### src/rtl/video_frame_sig.sv
// Frame-signature unit: on request, captures the next full vsync-to-vsync frame.
// It reports a CRC-32 over the visible pixels, the visible pixel and active line counts, and a size check.
module video_frame_sig #(
    parameter int H_VISIBLE = 640,
    parameter int V_VISIBLE = 480
) (
    input  logic        clk,
    input  logic        reset,
    input  logic        vga_hsync,
    input  logic        vga_vsync,
    input  logic        vga_blank,
    input  logic [23:0] video_rgb,
    input  logic        arm,
    output logic        busy,
    output logic        done,
    output logic [31:0] crc,
    output logic [19:0] pixel_count,
    output logic [9:0]  line_count,
    output logic        size_err
);

    localparam logic [31:0] CRC_POLY    = 32'hEDB88320;
    localparam logic [31:0] CRC_INIT    = 32'hFFFFFFFF;
    localparam logic [19:0] EXP_PIXELS  = 20'(H_VISIBLE * V_VISIBLE);
    localparam logic [9:0]  EXP_LINES   = 10'(V_VISIBLE);
    localparam logic [19:0] PIX_MAX     = '1;
    localparam logic [9:0]  LINE_MAX    = '1;

    typedef enum logic [1:0] {
        IDLE    = 2'd0,
        WAIT_VS = 2'd1,
        CAPTURE = 2'd2,
        DONE    = 2'd3
    } state_t;

    state_t      state_q, state_d;
    logic [31:0] crc_q, crc_d;
    logic [19:0] pix_cnt_q, pix_cnt_d;
    logic [9:0]  line_cnt_q, line_cnt_d;
    logic        size_err_q, size_err_d;
    logic        vsync_q, vsync_d;
    logic        hsync_q, hsync_d;
    logic        blank_q, blank_d;

    logic        vs_fall;
    logic        line_start;
    logic        hsync_debug_unused;

    // One reflected CRC-32 byte step, LSB first.
    function automatic logic [31:0] crc_byte(input logic [31:0] c, input logic [7:0] b);
        logic [31:0] r;
        r = c ^ {24'h000000, b};
        for (int i = 0; i < 8; i++) begin
            r = r[0] ? ((r >> 1) ^ CRC_POLY) : (r >> 1);
        end
        return r;
    endfunction

    assign vs_fall            = !vga_vsync && vsync_q;
    assign line_start         = !vga_blank && blank_q;
    assign hsync_debug_unused = hsync_q;

    always_comb begin
        vsync_d    = vga_vsync;
        hsync_d    = vga_hsync;
        blank_d    = vga_blank;
        state_d    = state_q;
        crc_d      = crc_q;
        pix_cnt_d  = pix_cnt_q;
        line_cnt_d = line_cnt_q;
        size_err_d = size_err_q;

        case (state_q)
            IDLE: begin
                if (arm) begin
                    state_d = WAIT_VS;
                end
            end
            WAIT_VS: begin
                if (vs_fall) begin
                    state_d    = CAPTURE;
                    crc_d      = CRC_INIT;
                    pix_cnt_d  = '0;
                    line_cnt_d = '0;
                    size_err_d = 1'b0;
                end
            end
            CAPTURE: begin
                // The pixel on the closing vsync edge is excluded; it is blanked in legal timing.
                if (vs_fall) begin
                    state_d    = DONE;
                    size_err_d = (pix_cnt_q != EXP_PIXELS) || (line_cnt_q != EXP_LINES);
                end else if (!vga_blank) begin
                    crc_d = crc_byte(crc_byte(crc_byte(crc_q, video_rgb[7:0]),
                                              video_rgb[15:8]), video_rgb[23:16]);
                    if (pix_cnt_q != PIX_MAX) begin
                        pix_cnt_d = pix_cnt_q + 20'd1;
                    end
                    if (line_start && (line_cnt_q != LINE_MAX)) begin
                        line_cnt_d = line_cnt_q + 10'd1;
                    end
                end
            end
            DONE: begin
                state_d = IDLE;
            end
            default: begin
                state_d = IDLE;
            end
        endcase
    end

    always_ff @(posedge clk) begin
        if (reset) begin
            state_q    <= IDLE;
            crc_q      <= CRC_INIT;
            pix_cnt_q  <= '0;
            line_cnt_q <= '0;
            size_err_q <= 1'b0;
            vsync_q    <= 1'b1;
            hsync_q    <= 1'b1;
            blank_q    <= 1'b1;
        end else begin
            state_q    <= state_d;
            crc_q      <= crc_d;
            pix_cnt_q  <= pix_cnt_d;
            line_cnt_q <= line_cnt_d;
            size_err_q <= size_err_d;
            vsync_q    <= vsync_d;
            hsync_q    <= hsync_d;
            blank_q    <= blank_d;
        end
    end

    assign busy        = (state_q == WAIT_VS) || (state_q == CAPTURE);
    assign done        = (state_q == DONE);
    assign crc         = crc_q;
    assign pixel_count = pix_cnt_q;
    assign line_count  = line_cnt_q;
    assign size_err    = size_err_q;

endmodule

### config.mk
export PLATFORM = asap7
export DESIGN_NAME = video_frame_sig
export DESIGN_NICKNAME = d
export VERILOG_FILES = /design/src/rtl/video_frame_sig.sv
export SDC_FILE = /design/constraint.sdc
export NUM_CORES = 1
export LEC_CHECK = 0
export BUFFER_PORTS_ARGS = -buffer_cell BUFx2_ASAP7_75t_R
export CELL_PAD_IN_SITES_DETAIL_PLACEMENT = 1
export CELL_PAD_IN_SITES_GLOBAL_PLACEMENT = 2
export CORE_AREA = 0.8 0.8 15.3 15.5
export CORNER = WC
export DETAILED_ROUTE_END_ITERATION = 10
export DIE_AREA = 0 0 16.1 16.3
export GPL_TIMING_DRIVEN = 0
export PLACE_DENSITY_LB_ADDON = 0.1
export SYNTH_ARGS = -nofsm -noshare
export SYNTH_HDL_FRONTEND = slang
export SYNTH_SLANG_ARGS = --single-unit
### constraint.sdc
# times in ps, capacitances in fF
create_clock -name clk -period 955 [get_ports clk]
set_input_delay 191 -clock clk [delete_from_list [all_inputs] [get_ports clk]]
set_output_delay 191 -clock clk [all_outputs]
set_load 5 [all_outputs]
==> results.yml <==
status:
  status: "finished clean"
cells_and_area:
  n_fill_cell: 1336
  fin_area_um2: 91.8
  layout_common_cells: "171 x XNOR2x2, 107 x BUFx2, 70 x INVx1"
  final_common_cell: "XNOR2x2"
  fin_nets: 705
  multi_input_area_um2: 56.1
  areaGrowthSynthToFinish_pct: 14.9
  drive_above_1_share_pct: 56.2
  seq_area_um2: 19.5
  antennaDiodeCount: 0
global_routing:
  grtUsageTotal_pct: 8.49
  grt_pass1_vias: 5246
  overflow: 0
  grt_pass1_wl_um: 2740
  grt_max_degree: 13
critical_path:
  critPathBufInv: 1
  worst_path_max_delay_cell: "XNOR2x2"
  cp.arrival_ps: 882
  worstSetupStartpointType: "input port"
  crit_chain: "BUFx2 -> XNOR2x1 -> XNOR2x2 -> XNOR2x1 -> XNOR2x1 -> XNOR2x2 -> XNOR2x1 -> XNOR2x2 -> XOR2x2 -> OR3x1 -> AND5x2"
  crit_family: "XOR/XNOR gates"
  critPathMaxStageDelay_ps: 99
  critPathCaptureType: "register"
  required_ps: 1025
  r2r_setup_slack_ps: 152
  path_common_cell: "XNOR2x1"
  worstPathMaxFanout: 7
  critPathKind: "in2reg"
sta:
  worst_pin_slew_ps: 121
  relSlewSlack_pct: 62.3
  period_share_pct: 85.1
  setup_viol: 0
  finalHoldViolCount: 0
  min_period_ps: 813
  fmax_ghz: 1.23
  clock_skew_ps: 6.72
  setup_tns_ps: 0
  maxSlewViolCount: 0
  rsz0062_at_grt: "false"
flow_run:
  cap_violations: 0
routing:
  ant_nets: 0
  dr_wl_m4_um: 81
  wl_m2_um: 689
  routed_wl_um: 1790
  wl_per_cell_um: 2.27
  dr.pass1.iters: 3
  drtIter0Drc: 49
  vias_per_cell: 6.33
  route.m3.wl_um: 960
  vias: 4986
  post-route-drc-count: 0
synth:
  synth_seq_cells: 67
  synth-compound-area-share_pct: 8.34
  syn_avg_cell_area_um2: 0.140
  yosysSeqAreaShare_pct: 24.5
  netlist_area_um2: 79.9
  synth.distinct_cells: 27
  synth_simple_gate_area_share_pct: 16.7
  synthCells: 572
  synth-adder-area-share_pct: 0
  synth_comb_area_leader: "XOR/XNOR gates"
  synth_fp_nets: 602
  synth_xor_area_share_pct: 45.2
  ys_warn_count: 1
placed_design:
  gp_congestion: 0.556
  port_buffers: 92
  placed_area_um2: 89.8
  dp_hpwl_um: 1480
cts:
  cts_buffers: 9
  cts.path.max_buffers: 2
  h-tree-depth: 3
  cts_root_buf: "BUFx4"
  clock-sinks: 67
  hold_buffers: 0
  postCtsSetupRepairBufs: 0
  cts_resized: 0
  clkSlewWorstSetupHoldPaths_ps: 36
  clk_latency_ps: 94
  cts_tree: "done"
floorplanning:
  die_h_um: 16.3
  row_count: 54
  initial_core_util_pct: 37.9
  ios: 95
  die_w_um: 16.1
  coreArea_um2: 211
  die_area_um2: 262
hold_path:
  hold_path_class: "reg2reg"
-- cells by family (layout without fill, tap and decap cells) --
family,Yosys count,count (layout)
AOI/OAI and AO/OA,52,52
xor gates and xnor gates,224,224
buffers and inverters,86,194
DFF,67,67
and+or+nand+nor,143,143
-- layout make-up --
| class | instances | share of cell area, % |
|---|---|---|
| multi-input cells | 419 | 61.1 |
| flip-flops and latches | 67 | 21.3 |
| repair buffers | 92 | 7.30 |
| well taps | 108 | 3.43 |
| inverters | 70 | 3.33 |
| clock buffers | 13 | 1.95 |
| plain buffers | 16 | 1.29 |
| clock inverters | 3 | 0.318 |
-- flip-flops by register name, summed over array words and instances, names as in the netlist --
signal,flops
pixel_count,20
line_count,10
vsync_q,1
blank_q,1
crc,32
size_err,1
state_q,2
-- Yosys cell counts --
| library cell | instances | area share [%] |
|---|---|---|
| AOI21x1 | 6 | 0.88 |
| BUFx3 | 1 | 0.11 |
| DFFHQNx1 | 67 | 24 |
| AND4x1 | 6 | 0.77 |
| OR3x1 | 36 | 3.9 |
| NAND2x1 | 14 | 1.5 |
| OA211x2 | 3 | 0.44 |
| XOR2x2 | 41 | 8.2 |
| AOI22x1 | 23 | 4.2 |
| OR2x2 | 25 | 2.7 |
| BUFx2 | 15 | 1.4 |
| OA22x2 | 2 | 0.36 |
| NOR2x1 | 10 | 1.1 |
| XNOR2x2 | 171 | 34 |
| AND3x1 | 21 | 2.3 |
| OAI21x1 | 7 | 1.0 |
| OR5x1 | 2 | 0.29 |
| INVx1 | 70 | 3.8 |
| AND5x1 | 2 | 0.29 |
| OR4x1 | 11 | 1.4 |
| AO21x1 | 8 | 0.88 |
| OA21x2 | 1 | 0.13 |
| XNOR2x1 | 12 | 2.6 |
| AOI211x1 | 2 | 0.44 |
| AND2x2 | 13 | 1.4 |
| NAND3x1 | 1 | 0.20 |
| AND5x2 | 2 | 0.73 |
-- layer usage --
layer | up-vias | part of all wire (%) | track usage, %
M1 | 2012 | - | -
M5 | 0 | 3.1 | 2.57
M4 | 67 | 4.5 | 2.31
M2 | 2754 | 39 | 16.5
M6 | 0 | 0 | 0
M3 | 153 | 54 | 19.5
M7 | - | 0 | 0
-- per-stage QoR --
step / setup WS (ps) / std cells / util, % / hold WS (ps)
floorplan: 148 / 572 / - / 74.9
global placement: 42.5 / 772 / 42.5 / 77.9
detailed placement: 40.4 / 772 / 42.5 / 79.3
CTS: 142 / 788 / 43.5 / 79.4
global route: 125 / 788 / 43.5 / 82.3
finish: 142 / 788 / 43.5 / 78.6
-- worst paths after layout --
path / cells past startpoint / to / from
worst min register to register: 1 / crc[27]$_SDFFE_PP1P_ / crc[27]$_SDFFE_PP1P_
worst max-delay path: 11 / crc[23]$_SDFFE_PP1P_ / video_rgb[1]
worst min-delay path: 1 / crc[27]$_SDFFE_PP1P_ / crc[27]$_SDFFE_PP1P_
worst max register to register: 10 / crc[23]$_SDFFE_PP1P_ / crc[1]$_SDFFE_PP1P_
Power is left out: the tool's default activity adds up to more than one toggle a clock period on the data nets, which glitch-free logic cannot reach.
